$ cat src/rtl/bpg_pkg.sv
// Shared types and helpers for the bit population generator.
package bpg_pkg;

    typedef enum logic [1:0] {IDLE_S, GEN_S, DONE_S} state_e;

    localparam logic [15:0] LFSR_POLY = 16'hB400;

    function automatic int unsigned clamp_count(input int unsigned cnt, input int unsigned width);
        return (cnt > width) ? width : cnt;
    endfunction

endpackage

$ cat src/rtl/bit_population_generator_lfsr16.sv
// Free-running 16-bit Galois LFSR; shifts right and folds the poly in when bit 0 falls out.
module lfsr16
    import bpg_pkg::*;
#(
    parameter logic [15:0] SEED = 16'hACE1
) (
    input  logic        clk_i,
    input  logic        arstn_i,
    output logic [15:0] state_o
);

    logic [15:0] state_q;
    logic [15:0] state_d;

    always_comb begin
        state_d = {1'b0, state_q[15:1]} ^ (state_q[0] ? LFSR_POLY : 16'h0000);
    end

    always_ff @(posedge clk_i or negedge arstn_i) begin
        if (!arstn_i) state_q <= SEED;
        else          state_q <= state_d;
    end

    assign state_o = state_q;

endmodule

$ cat src/rtl/bit_population_generator.sv
// Produces a WIDTH-bit word with exactly min(count_i, WIDTH) bits set, one LFSR-driven
// bit decision per clock over a single wrapping sweep of positions.
module bit_population_generator
    import bpg_pkg::*;
#(
    parameter int          WIDTH     = 16,
    parameter logic [15:0] LFSR_SEED = 16'hACE1
) (
    input  logic                   clk_i,
    input  logic                   arstn_i,
    input  logic [$clog2(WIDTH):0] count_i,
    input  logic                   count_val_i,
    output logic                   count_ready_o,
    output logic [WIDTH-1:0]       data_o,
    output logic                   data_val_o,
    input  logic                   data_ready_i
);

    localparam int CW = $clog2(WIDTH) + 1;
    localparam int PW = $clog2(WIDTH);
    localparam logic [CW-1:0] WIDTH_C = CW'(WIDTH);

    state_e            state_q, state_d;
    logic [CW-1:0]     need_q, need_d;
    logic [CW-1:0]     visited_q, visited_d;
    logic [CW-1:0]     req_q, req_d;
    logic [PW-1:0]     pos_q, pos_d;
    logic [WIDTH-1:0]  mask_q, mask_d;
    logic [CW-1:0]     rem;
    logic              set_bit;
    logic [15:0]       lfsr_w;
    logic              lfsr_unused;

    lfsr16 #(.SEED(LFSR_SEED)) u_lfsr (
        .clk_i   (clk_i),
        .arstn_i (arstn_i),
        .state_o (lfsr_w)
    );

    assign lfsr_unused = ^lfsr_w;

    always_comb begin
        state_d   = state_q;
        need_d    = need_q;
        visited_d = visited_q;
        req_d     = req_q;
        pos_d     = pos_q;
        mask_d    = mask_q;
        rem       = WIDTH_C - visited_q;
        set_bit   = 1'b0;
        case (state_q)
            IDLE_S: begin
                if (count_val_i) begin
                    need_d    = CW'(clamp_count(32'(count_i), WIDTH));
                    req_d     = need_d;
                    mask_d    = '0;
                    pos_d     = (32'(lfsr_w[PW-1:0]) >= 32'(WIDTH)) ? '0 : lfsr_w[PW-1:0];
                    visited_d = '0;
                    state_d   = (need_d == '0) ? DONE_S : GEN_S;
                end
            end
            GEN_S: begin
                // Forced set once remaining positions equal remaining bits keeps the count exact.
                set_bit = (need_q != '0) && (lfsr_w[0] || (need_q == rem));
                if (set_bit) begin
                    mask_d[pos_q] = 1'b1;
                    need_d        = need_q - CW'(1);
                end
                pos_d     = (pos_q == PW'(WIDTH - 1)) ? '0 : pos_q + PW'(1);
                visited_d = visited_q + CW'(1);
                if ((need_d == '0) || (visited_q == CW'(WIDTH - 1))) state_d = DONE_S;
            end
            DONE_S: begin
                if (data_ready_i) state_d = IDLE_S;
            end
            default: state_d = IDLE_S;
        endcase
    end

    always_ff @(posedge clk_i or negedge arstn_i) begin
        if (!arstn_i) begin
            state_q   <= IDLE_S;
            need_q    <= '0;
            visited_q <= '0;
            req_q     <= '0;
            pos_q     <= '0;
            mask_q    <= '0;
        end else begin
            state_q   <= state_d;
            need_q    <= need_d;
            visited_q <= visited_d;
            req_q     <= req_d;
            pos_q     <= pos_d;
            mask_q    <= mask_d;
        end
    end

    assign data_o        = mask_q;
    assign data_val_o    = (state_q == DONE_S);
    assign count_ready_o = (state_q == IDLE_S);

    a_popcount : assert property (@(posedge clk_i) disable iff (!arstn_i)
        data_val_o |-> ($countones(data_o) == 32'(req_q)));

endmodule

$ cat config.mk
export PLATFORM = asap7
export DESIGN_NAME = bit_population_generator
export DESIGN_NICKNAME = d
export VERILOG_FILES = /design/src/rtl/bpg_pkg.sv /design/src/rtl/bit_population_generator_lfsr16.sv /design/src/rtl/bit_population_generator.sv
export SDC_FILE = /design/constraint.sdc
export NUM_CORES = 1
export LEC_CHECK = 0
export ABC_CLOCK_PERIOD_IN_PS = 580
export BUFFER_PORTS_ARGS = -buffer_cell BUFx2_ASAP7_75t_R
export CORE_ASPECT_RATIO = 0.5
export CORE_UTILIZATION = 40
export CORNER = BC
export CTS_CLUSTER_DIAMETER = 15
export DETAILED_ROUTE_END_ITERATION = 8
export SLEW_MARGIN = 20
export SYNTH_ARGS = -nofsm -noshare
export SYNTH_HDL_FRONTEND = slang
export SYNTH_SLANG_ARGS = --single-unit
$ cat constraint.sdc
# times in ps, capacitances in fF
create_clock -name clk_i -period 580 [get_ports clk_i]
set_input_delay 116 -clock clk_i [delete_from_list [all_inputs] [get_ports clk_i]]
set_output_delay 116 -clock clk_i [all_outputs]
set_load 1 [all_outputs]
$ cat asap7_excerpts/config.mk
# Excerpt of asap7/config.mk
# The design's config.mk overrides what is set with ?=.
export DONT_USE_CELLS          = *x1p*_ASAP7* *xp*_ASAP7*
export DONT_USE_CELLS          += SDF* ICG*
export IO_PLACER_H             ?= M4
export IO_PLACER_V             ?= M5
export MIN_ROUTING_LAYER       ?= M2
export MIN_CLK_ROUTING_LAYER   ?= M4
export MAX_ROUTING_LAYER       ?= M7
$ cat asap7_excerpts/tech.lef
# Excerpt of asap7/lef/asap7_tech_1x_201209.lef
LAYER M2
  TYPE ROUTING ;
  DIRECTION HORIZONTAL ;
  WIDTH 0.018 ;
  PITCH 0.045 0.036 ;
END M2
LAYER M3
  TYPE ROUTING ;
  DIRECTION VERTICAL ;
  PITCH 0.036 ;
  WIDTH 0.018 ;
END M3
LAYER M4
  TYPE ROUTING ;
  DIRECTION HORIZONTAL ;
  PITCH 0.048 ;
  WIDTH 0.024 ;
END M4
LAYER M5
  TYPE ROUTING ;
  DIRECTION VERTICAL ;
  PITCH 0.048 ;
  WIDTH 0.024 ;
END M5
LAYER M6
  TYPE ROUTING ;
  DIRECTION HORIZONTAL ;
  PITCH 0.064 ;
  WIDTH 0.032 ;
END M6
LAYER M7
  TYPE ROUTING ;
  DIRECTION VERTICAL ;
  PITCH 0.064 ;
  WIDTH 0.032 ;
  TYPE ROUTING ;
  DIRECTION VERTICAL ;
END M7
# Excerpt of asap7/lef/asap7sc7p5t_28_R_1x_220121a.lef
SITE asap7sc7p5t
  CLASS CORE ;
  SIZE 0.054 BY 0.270 ;
END asap7sc7p5t
$ cat asap7_excerpts/setRC.tcl
# Excerpt of asap7/setRC.tcl
# Resistance in kohm and capacitance in fF, per um of wire. Final timing uses extracted values instead.
set_layer_rc -layer M2 -resistance 4.62311E-02 -capacitance 1.84542E-01
set_layer_rc -layer M3 -resistance 3.63251E-02 -capacitance 1.53955E-01
set_layer_rc -layer M4 -resistance 2.03083E-02 -capacitance 1.89434E-01
set_layer_rc -layer M5 -resistance 1.93005E-02 -capacitance 1.71593E-01
set_layer_rc -layer M6 -resistance 1.18619E-02 -capacitance 1.76146E-01
set_layer_rc -layer M7 -resistance 1.25311E-02 -capacitance 1.47030E-01
set_wire_rc -signal -resistance 3.23151E-02 -capacitance 1.73323E-01
set_wire_rc -clock -resistance 5.13971E-02 -capacitance 1.44549E-01
$ cat asap7_excerpts/cells.lib
/* Parts of the Liberty data used for synthesis and timing (excerpt, values as in the source).
   Cells: for some kinds of gate, the type with the most instances after synthesis of the first run.
   Some cells of the worst setup path after synthesis of the first run are included. Delay tables
   are given for some arcs of that path. Where several tables fit an arc's edges, the slowest sets
   its delay; tables that set no delay on this path are left out. The other tables are samples, cut
   to their first index points. All files have the units and conditions of the first. Everything
   else is left out. */
/* asap7/lib/NLDM/asap7sc7p5t_AO_RVT_FF_nldm_211120.lib.gz */
library (asap7sc7p5t_AO_RVT_FF_nldm_211120) {
  delay_model : table_lookup;
  capacitive_load_unit (1,ff);
  leakage_power_unit : "1pW";
  time_unit : "1ps";
  voltage_unit : "1V";
  nom_temperature : 0;
  nom_voltage : 0.77;
  operating_conditions (PVT_0P77V_0C) {
    process : 1;
    temperature : 0;
    voltage : 0.77;
  }
  lu_table_template (delay_template_7x7_x1) {
    variable_1 : input_net_transition;
    variable_2 : total_output_net_capacitance;
  }
  cell (AO21x1_ASAP7_75t_R) {
    area : 0.08748;
    pin (Y) {
      direction : output;
      function : "(A1 * A2) + (B)";
      timing () {
        related_pin : "B";
        timing_sense : positive_unate;
        timing_type : combinational;
        when : "(!A1 * A2)";
        cell_fall (delay_template_7x7_x1) {
          index_1 ("5, 10, 20, 40, 80, 160, 320");
          index_2 ("0.72, 1.44, 2.88, 5.76, 11.52, 23.04, 46.08");
          values ( \
            "14.9859, 17.1689, 20.9613, 27.8794, 41.2786, 67.9014, 121.083", \
            "16.1007, 18.2854, 22.0666, 28.9953, 42.4014, 69.0261, 122.209", \
            "18.1893, 20.3957, 24.1997, 31.1317, 44.5267, 71.1549, 124.335", \
            "21.4145, 23.7052, 27.5874, 34.5734, 48.0512, 74.688, 127.859", \
            "26.231, 28.6314, 32.6428, 39.769, 53.2913, 80.0352, 133.199", \
            "33.7709, 36.3984, 40.5847, 47.8101, 61.3779, 88.0961, 141.433", \
            "45.2899, 48.1824, 52.787, 60.49, 74.245, 101.124, 154.347" \
          );
        }
      }
    }
    pin (A1) {
      direction : input;
      capacitance : 0.620008;
      rise_capacitance : 0.620008;
      fall_capacitance : 0.611597;
    }
    pin (A2) {
      direction : input;
      capacitance : 0.634173;
      rise_capacitance : 0.634173;
      fall_capacitance : 0.634001;
    }
    pin (B) {
      direction : input;
      capacitance : 0.634463;
      rise_capacitance : 0.626818;
      fall_capacitance : 0.634463;
    }
  }
  cell (AOI21x1_ASAP7_75t_R) {
    area : 0.11664;
    leakage_power () {
      value : 80.7926;
    }
    pin (Y) {
      direction : output;
      function : "(!A1 * !B) + (!A2 * !B)";
    }
    pin (A1) {
      direction : input;
      capacitance : 1.23979;
      rise_capacitance : 1.22328;
      fall_capacitance : 1.23979;
    }
    pin (A2) {
      direction : input;
      capacitance : 1.08977;
      rise_capacitance : 1.08884;
      fall_capacitance : 1.08977;
    }
    pin (B) {
      direction : input;
      capacitance : 1.24162;
      rise_capacitance : 1.24162;
      fall_capacitance : 1.23913;
    }
  }
}
/* asap7/lib/NLDM/asap7sc7p5t_INVBUF_RVT_FF_nldm_220122.lib.gz */
library (asap7sc7p5t_INVBUF_RVT_FF_nldm_211120) {
  cell (INVx1_ASAP7_75t_R) {
    area : 0.04374;
    leakage_power () {
      value : 32.6162;
    }
    pin (Y) {
      direction : output;
      function : "!A";
    }
    pin (A) {
      direction : input;
      capacitance : 0.683716;
      rise_capacitance : 0.683678;
      fall_capacitance : 0.683716;
    }
  }
}
/* asap7/lib/NLDM/asap7sc7p5t_SIMPLE_RVT_FF_nldm_211120.lib.gz */
library (asap7sc7p5t_SIMPLE_RVT_FF_nldm_250407) {
  lu_table_template (delay_template_7x7) {
    variable_1 : input_net_transition;
    variable_2 : total_output_net_capacitance;
  }
  cell (OR5x1_ASAP7_75t_R) {
    area : 0.11664;
    pin (Y) {
      direction : output;
      function : "(A) + (B) + (C) + (D) + (E)";
      timing () {
        related_pin : "E";
        timing_sense : positive_unate;
        timing_type : combinational;
        cell_fall (delay_template_7x7) {
          index_1 ("5, 10, 20, 40, 80, 160, 320");
          index_2 ("0.72, 1.44, 2.88, 5.76, 11.52, 23.04, 46.08");
          values ( \
            "31.5083, 34.6834, 39.835, 48.3359, 63.0679, 90.3514, 143.77", \
            "32.3439, 35.5111, 40.6736, 49.1681, 63.9006, 91.1815, 144.6", \
            "33.7983, 36.968, 42.1233, 50.6051, 65.3382, 92.6386, 146.06", \
            "36.176, 39.3605, 44.5211, 53.0345, 67.7755, 95.0875, 148.482", \
            "39.1863, 42.4702, 47.7857, 56.4203, 71.3412, 98.781, 152.188", \
            "43.464, 46.8916, 52.3713, 61.2829, 76.4368, 104.05, 157.606", \
            "50.9656, 54.6716, 60.5459, 69.905, 85.5438, 113.487, 167.243" \
          );
        }
      }
    }
    pin (A) {
      direction : input;
      capacitance : 0.56734;
      rise_capacitance : 0.56734;
      fall_capacitance : 0.565436;
    }
    pin (B) {
      direction : input;
      capacitance : 0.522478;
      rise_capacitance : 0.511084;
      fall_capacitance : 0.522478;
    }
    pin (C) {
      direction : input;
      capacitance : 0.520474;
      rise_capacitance : 0.508527;
      fall_capacitance : 0.520474;
    }
    pin (D) {
      direction : input;
      capacitance : 0.52088;
      rise_capacitance : 0.508005;
      fall_capacitance : 0.52088;
    }
    pin (E) {
      direction : input;
      capacitance : 0.561649;
      rise_capacitance : 0.547954;
      fall_capacitance : 0.561649;
    }
  }
}
/* asap7/lib/NLDM/asap7sc7p5t_SEQ_RVT_FF_nldm_220123.lib */
library (asap7sc7p5t_SEQ_RVT_FF_nldm_220123) {
  power_lut_template (passive_power_template_7x1) {
    variable_1 : input_transition_time;
  }
  cell (DFFASRHQNx1_ASAP7_75t_R) {
    area : 0.37908;
    leakage_power () {
      value : 190.671;
    }
    pin (QN) {
      direction : output;
      function : "IQN";
    }
    pin (CLK) {
      direction : input;
      capacitance : 0.503152;
      rise_capacitance : 0.503152;
      fall_capacitance : 0.502958;
      internal_power () {
        when : "(!D * !RESETN * !SETN * !QN)";
        rise_power (passive_power_template_7x1) {
          index_1 ("5, 10");
          values ( \
            "0.3345, 0.32966" \
          );
        }
      }
    }
    pin (D) {
      direction : input;
      capacitance : 0.623429;
      rise_capacitance : 0.623429;
      fall_capacitance : 0.620511;
    }
    pin (RESETN) {
      direction : input;
      capacitance : 0.802909;
      rise_capacitance : 0.802909;
      fall_capacitance : 0.800303;
    }
    pin (SETN) {
      direction : input;
      capacitance : 1.16446;
      rise_capacitance : 1.16211;
      fall_capacitance : 1.16446;
    }
    ff (IQN,IQNN) {
      clear : "!SETN";
      clocked_on : "CLK";
      next_state : "!D";
      preset : "!RESETN";
    }
  }
}
### The excerpt's cells in the synthesized netlist of the first run

Instances and area:

| library cell | count | area of all instances (µm²) |
|---|---|---|
| DFFASRHQNx1 | 48 | 18.196 |
| INVx1 | 45 | 1.968 |
| AOI21x1 | 22 | 2.566 |
| AO21x1 | 14 | 1.225 |
| OR5x1 | 11 | 1.283 |
| other types (27) | 111 | 11.985 |
| total | 251 | 37.223 |

### Slew, load and delay along the worst setup path after synthesis of the first run

OpenSTA, ideal clock, no wires.

| start of the path | value |
|---|---|
| kind | input -> register |
| input arrival | 116.0 ps |

Arc by arc:

| library cell | pins | edge in and out | slew at the input (ps) | fanout | load capacitance (fF) | cell delay (ps) | output arrival (ps) |
|---|---|---|---|---|---|---|---|
| BUFx2 | A->Y | rise->rise | 0.0 | 9 | 6.73 | 19.0 | 135.0 |
| OAI21x1 | A2->Y | rise->fall | 22.8 | 10 | 7.92 | 24.2 | 159.2 |
| AO21x1 | B->Y | fall->fall | 42.7 | 1 | 0.55 | 21.2 | 180.4 |
| OA31x2 | B1->Y | fall->fall | 7.2 | 9 | 5.82 | 27.4 | 207.8 |
| BUFx6f | A->Y | fall->fall | 20.3 | 10 | 7.31 | 18.9 | 226.7 |
| OR5x1 | E->Y | fall->fall | 10.0 | 1 | 1.09 | 34.0 | 260.6 |
| AOI21x1 | A2->Y | fall->rise | 13.4 | 1 | 0.62 | 9.1 | 269.7 |

| end of the path | value |
|---|---|
| arrival time | 269.7 ps |
| data required time | 564.6 ps |
| slack | 294.9 ps |

==> flow_metrics.tcl, run 1 <==
set metrics [dict create \
    status "completed" \
    maxCapViolCount 0 \
    dpl.hpwl_um 450 \
    final_cell_mix "DFFASRHQNx1, TIEHIx1, INVx1" \
    hold_depth 1 \
    cpMaxStageDelayCell "DFFASRHQNx1" \
    cts_setup_buffers 0 \
    holdCritStartpoint "u_lfsr.state_o[12]" \
    crit_path_max_fanout 13 \
    stdcell_area_um2 41.6 \
    die_area_um2 138 \
    dr.pass1.iters 4 \
    critPathLaunchType "register" \
    grt_max_degree 49 \
    netSwitchingFraction_pct 45.2 \
    cts_buffers 5 \
    syn_inst 251 \
    drt-wirelength-per-cell_um 1.77 \
    synth.largest_area_cell "DFFASRHQNx1" \
    final_max_slew_viol_count 0 \
    cts_tree "done" \
    antenna_cells 0 \
    period_needed_ps 301 \
    layout-drive-gt1-share_pct 21.5 \
    power_leakage_nw 17.1 \
    core-area_um2 88.2 \
    dieHeight_um 8.82 \
    worstSetupEndpointType "output pin" \
    r2r_start "state_q[0]" \
    ys_types 32 \
    port_buffers 26 \
    placed_area_um2 40.8 \
    p_sw_mw 0.249 \
    ios 27 \
    detail-route-antenna-nets 0 \
    finalHoldViolCount 0 \
    postSynthAreaPerCell_um2 0.148 \
    arrival_ps 185 \
    yosysTopAreaCellShare_pct 48.9 \
    tightest_slew_ps 173 \
    synthTopCellsByArea "DFFASRHQNx1, AOI21x1, INVx1, OR5x1, AO21x1" \
    final_nets 320 \
    path_class "register to output pin" \
    seqPwrFrac_pct 39.4 \
    fin_setup_tns_ps 0 \
    drc 0 \
    ys_seq_area_share_pct 48.9 \
    clock_sinks 48 \
    max_slew_margin_pct 45.9 \
    drt-initial-drc-count 81 \
    syn_area_um2 37.2 \
    grt_pass1_wl_mm 1.05 \
    rsz0062_at_grt "no" \
    max_freq_ghz 3.32 \
    vdd_drop_max_mv 2.75 \
    critical-path-max-stage-delay_ps 76 \
    reg2reg_depth 6 \
    cp.required_ps 464 \
    grtUsageTotal_pct 5.87 \
    power_mw 0.552 \
    cts_hold_buf 0 \
    hp-class "register to register" \
    clkLatencyLatePin_ps 44 \
    worstPathCellList "INVx1 > AND2x2 > BUFx2" \
    synth-seq-cells 48 \
    grt_pass1_vias 2198 \
    utilization_pct 47.2 \
    p_int_mw 0.302 \
    via_per_inst 6.76 \
    fp.dieW_um 15.6 \
    power.share.combinational_pct 48.2 \
    cellPowerDensity_nw_per_um2 13300 \
    routed_wl_um 636 \
    cts_resized 0 \
    clk_pin_slew_worst_paths_ps 20 \
    ys_warn_count 1 \
    holdWs_ps 31.2 \
    overflow 0 \
    place.gp.congestion 0.552 \
    clockBufferDepth 2 \
    vias 2432 \
    areaGrowthSynthToFinish_pct 11.8 \
    fin_worst_skew_ps 3.66 \
    rows 24 \
    start_util_pct 42.2 \
    clkPwrFrac_pct 12.4 \
    timing.final.crit_share_pct 51.9 \
    startpoint "state_q[1]" \
    root_buffer "BUFx4" \
    htreeDepth 2 \
    setup_viol 0 \
]
[layout make-up]
type,count,area [um2]
sequential,48,18.2
fill,448,46.6
tap,48,1.40
clock inverter,3,0.262
clock buffer,5,0.510
tie,48,2.10
inverter,45,1.97
timing repair buffer,26,1.90
multi-input combinational,137,15.3
[synthesized netlist by cell type]
cell	n
AO21x1	14
OA211x2	5
AO32x1	5
OA21x2	9
XOR2x2	6
AOI22x1	1
AO221x2	1
XNOR2x2	4
OR4x1	5
AOI211x1	1
OR3x1	5
NAND3x1	1
AO22x1	2
OA31x2	1
NAND2x1	9
BUFx6f	3
AND4x1	3
OR5x1	11
OAI22x1	3
AOI21x1	22
OAI21x1	7
AOI221x1	1
BUFx2	15
AND2x2	5
DFFASRHQNx1	48
AND3x1	8
OR4x2	2
TIEHIx1	1
BUFx4f	1
NOR2x1	6
BUFx3	1
INVx1	45
[routing by layer]
metal	GRT usage (%)	wire length, um	vias up
M1	-	-	924
M2	14.0	272	1378
M3	11.0	299	107
M4	1.88	40	23
M5	1.76	23	0
M6	0	0	0
M7	0	0	-
[registers in the layout (all words and copies together), names as in the netlist]
name	flops
visited_q	5
state_q	2
need_q	5
u_lfsr.state_o	16
pos_q	4
data_o	16
[power by group through the flow]
stage | registers (mW) | logic [mW] | clock network (mW)
final | 0.218 | 0.266 | 0.0684
after global routing | 0.222 | 0.279 | 0.0726
after CTS | 0.218 | 0.266 | 0.0698
after detailed placement | 0.221 | 0.265 | 0
after global placement | 0.220 | 0.264 | 0
after floorplan | 0.171 | 0.293 | 0
[per-stage QoR]
step / cells / setup WS, ps
2_1_floorplan: 298 / 295
3_3_place_gp: 352 / 289
3_5_place_dp: 352 / 287
4_1_cts: 360 / 277
5_1_grt: 360 / 274
6_report: 360 / 279
[critical path: cells and delay by family, from the launching register on]
family | cells | cell delay, ps
buffers and inverters | 2 | 42
flip-flops | 1 | 76
AND/OR/NAND/NOR | 1 | 23
[final timing paths]
check                      slack, ps                 end
max reg2reg                      289           data_o[7]
max in group asynchronous        412   u_lfsr.state_o[5]
max                              279          data_val_o
min in group asynchronous         98        visited_q[1]
min                               31  u_lfsr.state_o[11]
min reg2reg                       31  u_lfsr.state_o[11]
[kinds of logic (layout without fill, tap and decap cells)]
family	after synthesis	after routing	synth area share (%)
buffers and inverters	65	79	9.95
AO/OA/AOI/OAI	72	72	22.3
other	1	48	0.118
AND/OR/NAND/NOR	55	55	14.5
flip-flops	48	48	48.9
XOR/XNOR	10	10	4.31
No activity file was read; power rests on OpenSTA's default activity.
==> run 2: changes to the inputs <==
--- a/config.mk
+++ b/config.mk
@@ -5,7 +5,7 @@
 export SDC_FILE = /design/constraint.sdc
 export NUM_CORES = 1
 export LEC_CHECK = 0
-export ABC_CLOCK_PERIOD_IN_PS = 580
+export ABC_CLOCK_PERIOD_IN_PS = 285
 export BUFFER_PORTS_ARGS = -buffer_cell BUFx2_ASAP7_75t_R
 export CORE_ASPECT_RATIO = 0.5
 export CORE_UTILIZATION = 40
==> constraint.sdc (replaced) <==
# times in ps, capacitances in fF
create_clock -name clk_i -period 285 [get_ports clk_i]
set_input_delay 57 -clock clk_i [delete_from_list [all_inputs] [get_ports clk_i]]
set_output_delay 57 -clock clk_i [all_outputs]
set_load 1 [all_outputs]
==> run 2 against run 1 <==
Die area unchanged. Setup slack worse by 260 ps. Sequential cell count unchanged. Combinational power up 130%. Routed wire length up 3.9%. Total power up 110%. Clock-buffer cell count up 2. Clock power rose to 2.5 times the previous value. Via count up 2.3%. First-iteration DRC count down 11%. Sequential share of layout area down 1.1 points. Clock skew down 0.76 ps. Largest power group unchanged.
==> flow_metrics.tcl, run 2 (synthesis results as in run 1) <==
set metrics [dict create \
    worstPathCellList "AND4x1 > OAI22x1 > AO21x1 > AO221x2 > OA31x2 > OR5x1 > AOI21x1" \
    clk_pin_slew_worst_paths_ps 21 \
    critPathLaunchType "register" \
    m2_length_um 274 \
    power_leakage_nw 18.0 \
    critical-path-max-stage-delay_ps 71 \
    clockBufferDepth 2 \
    start_util_pct 42.2 \
    vias 2489 \
    root_buffer "BUFx4" \
    hp-class "register to register" \
    rsz0062_at_grt "no" \
    hold_depth 1 \
    final_max_slew_viol_count 0 \
    max_freq_ghz 3.78 \
    grt_pass1_vias 2236 \
    maxCapViolCount 0 \
    wl_m4_um 53 \
    vdd_drop_max_mv 5.92 \
    reg2reg_slack_ps 20 \
    rr_endpoint "data_o[11]" \
    finalHoldViolCount 0 \
    dpl.hpwl_um 473 \
    fin_worst_skew_ps 2.91 \
    ios 27 \
    final_nets 329 \
    cts_resized 0 \
    core-area_um2 88.2 \
    routed_wl_um 661 \
    crit_path_max_fanout 18 \
    cpMaxStageDelayCell "DFFASRHQNx1" \
    areaGrowthSynthToFinish_pct 14.6 \
    placed_area_um2 41.6 \
    cellPowerDensity_nw_per_um2 27700 \
    clkLatencyLatePin_ps 44 \
    preCtsSetupSlack_ps 27.3 \
    overflow 0 \
    stdcell_area_um2 42.6 \
    tightest_slew_ps 118 \
    holdWs_ps 29.8 \
    finalWorstSetupSlack_ps 20.4 \
    power_mw 1.18 \
    detail-route-antenna-nets 0 \
    antenna_cells 0 \
    dieHeight_um 8.82 \
    max_slew_margin_pct 63.2 \
    r2r_start "visited_q[0]" \
    drc 0 \
    fp.dieW_um 15.6 \
    grt_max_degree 33 \
    worst-path-buf-inv 0 \
    drt-initial-drc-count 72 \
    layout-drive-gt1-share_pct 23.7 \
    final_cell_mix "DFFASRHQNx1, TIEHIx1, INVx1" \
    arrival_ps 295 \
    rows 24 \
    setup_viol 0 \
    worstSetupEndpointType "register" \
    timing.final.crit_share_pct 92.8 \
    cts_tree "done" \
    wl_m3_um 309 \
    status "completed" \
    hold_path_end "u_lfsr.state_o[5]" \
    reg2reg_depth 7 \
    cp_top_family "compound AO/OA/AOI/OAI gates" \
    cts_buffers 5 \
    port_buffers 26 \
    path_class "register to register" \
    cts_hold_buf 0 \
    htreeDepth 2 \
    via_per_inst 6.75 \
    period_needed_ps 265 \
    cp.required_ps 316 \
    holdCritStartpoint "u_lfsr.state_o[6]" \
    die_area_um2 138 \
    place.gp.congestion 0.538 \
    grtUsageTotal_pct 6.14 \
    dr.pass1.iters 3 \
    grt_pass1_wl_mm 1.08 \
    drt-wirelength-per-cell_um 1.79 \
    fin_setup_tns_ps 0 \
    cts_setup_buffers 0 \
    clock_sinks 48 \
]
==> run 2: changes by cell type in the layout (fill, tap and decap cells not counted), sizes merged <==
cell,previous run,this run
BUF,31,42
INV,48,46
==> run 2: layout make-up <==
type / count / area, um2
Clock inverter: 1 / 0.102
Tap cell: 48 / 1.40
Timing Repair Buffer: 35 / 2.68
Inverter: 45 / 1.97
Fill cell: 453 / 45.5
Clock buffer: 7 / 0.919
Sequential cell: 48 / 18.2
Multi-Input combinational cell: 137 / 15.3
Tie cell: 48 / 2.10
==> run 2: worst max path at each step <==
stage	depth (start not counted)	startpoint	slack (ps)	endpoint
5_1_grt	7	visited_q[0]	14	data_o[6]
2_1_floorplan	8	visited_q[2]	40	data_o[15]
6_report	7	visited_q[0]	20	data_o[11]
3_3_place_gp	7	visited_q[0]	30	data_o[14]
4_1_cts	7	visited_q[0]	24	data_o[14]
3_5_place_dp	7	visited_q[0]	27	data_o[15]
==> run 2: routing by layer <==
layer	track usage, %	up-vias	share of wire [%]
M1	-	942	-
M2	14.3	1393	41
M3	11.6	130	47
M4	1.88	24	8.0
M5	2.17	0	3.6
M6	0	0	0
M7	0	-	0
==> run 2: per-stage QoR <==
step | std cells | utilization, %
6_report | 369 | 48.4
5_1_grt | 369 | 48.4
4_1_cts | 369 | 48.4
3_5_place_dp | 361 | 47.2
3_3_place_gp | 361 | 47.2
2_1_floorplan | 298 | -
==> run 2: power breakdown <==
group	internal, mW	total, mW	switching (mW)
Combinational	0.294	0.607	0.313
Clock	0.0846	0.171	0.0866
Sequential	0.291	0.402	0.111
Total	0.670	1.18	0.510
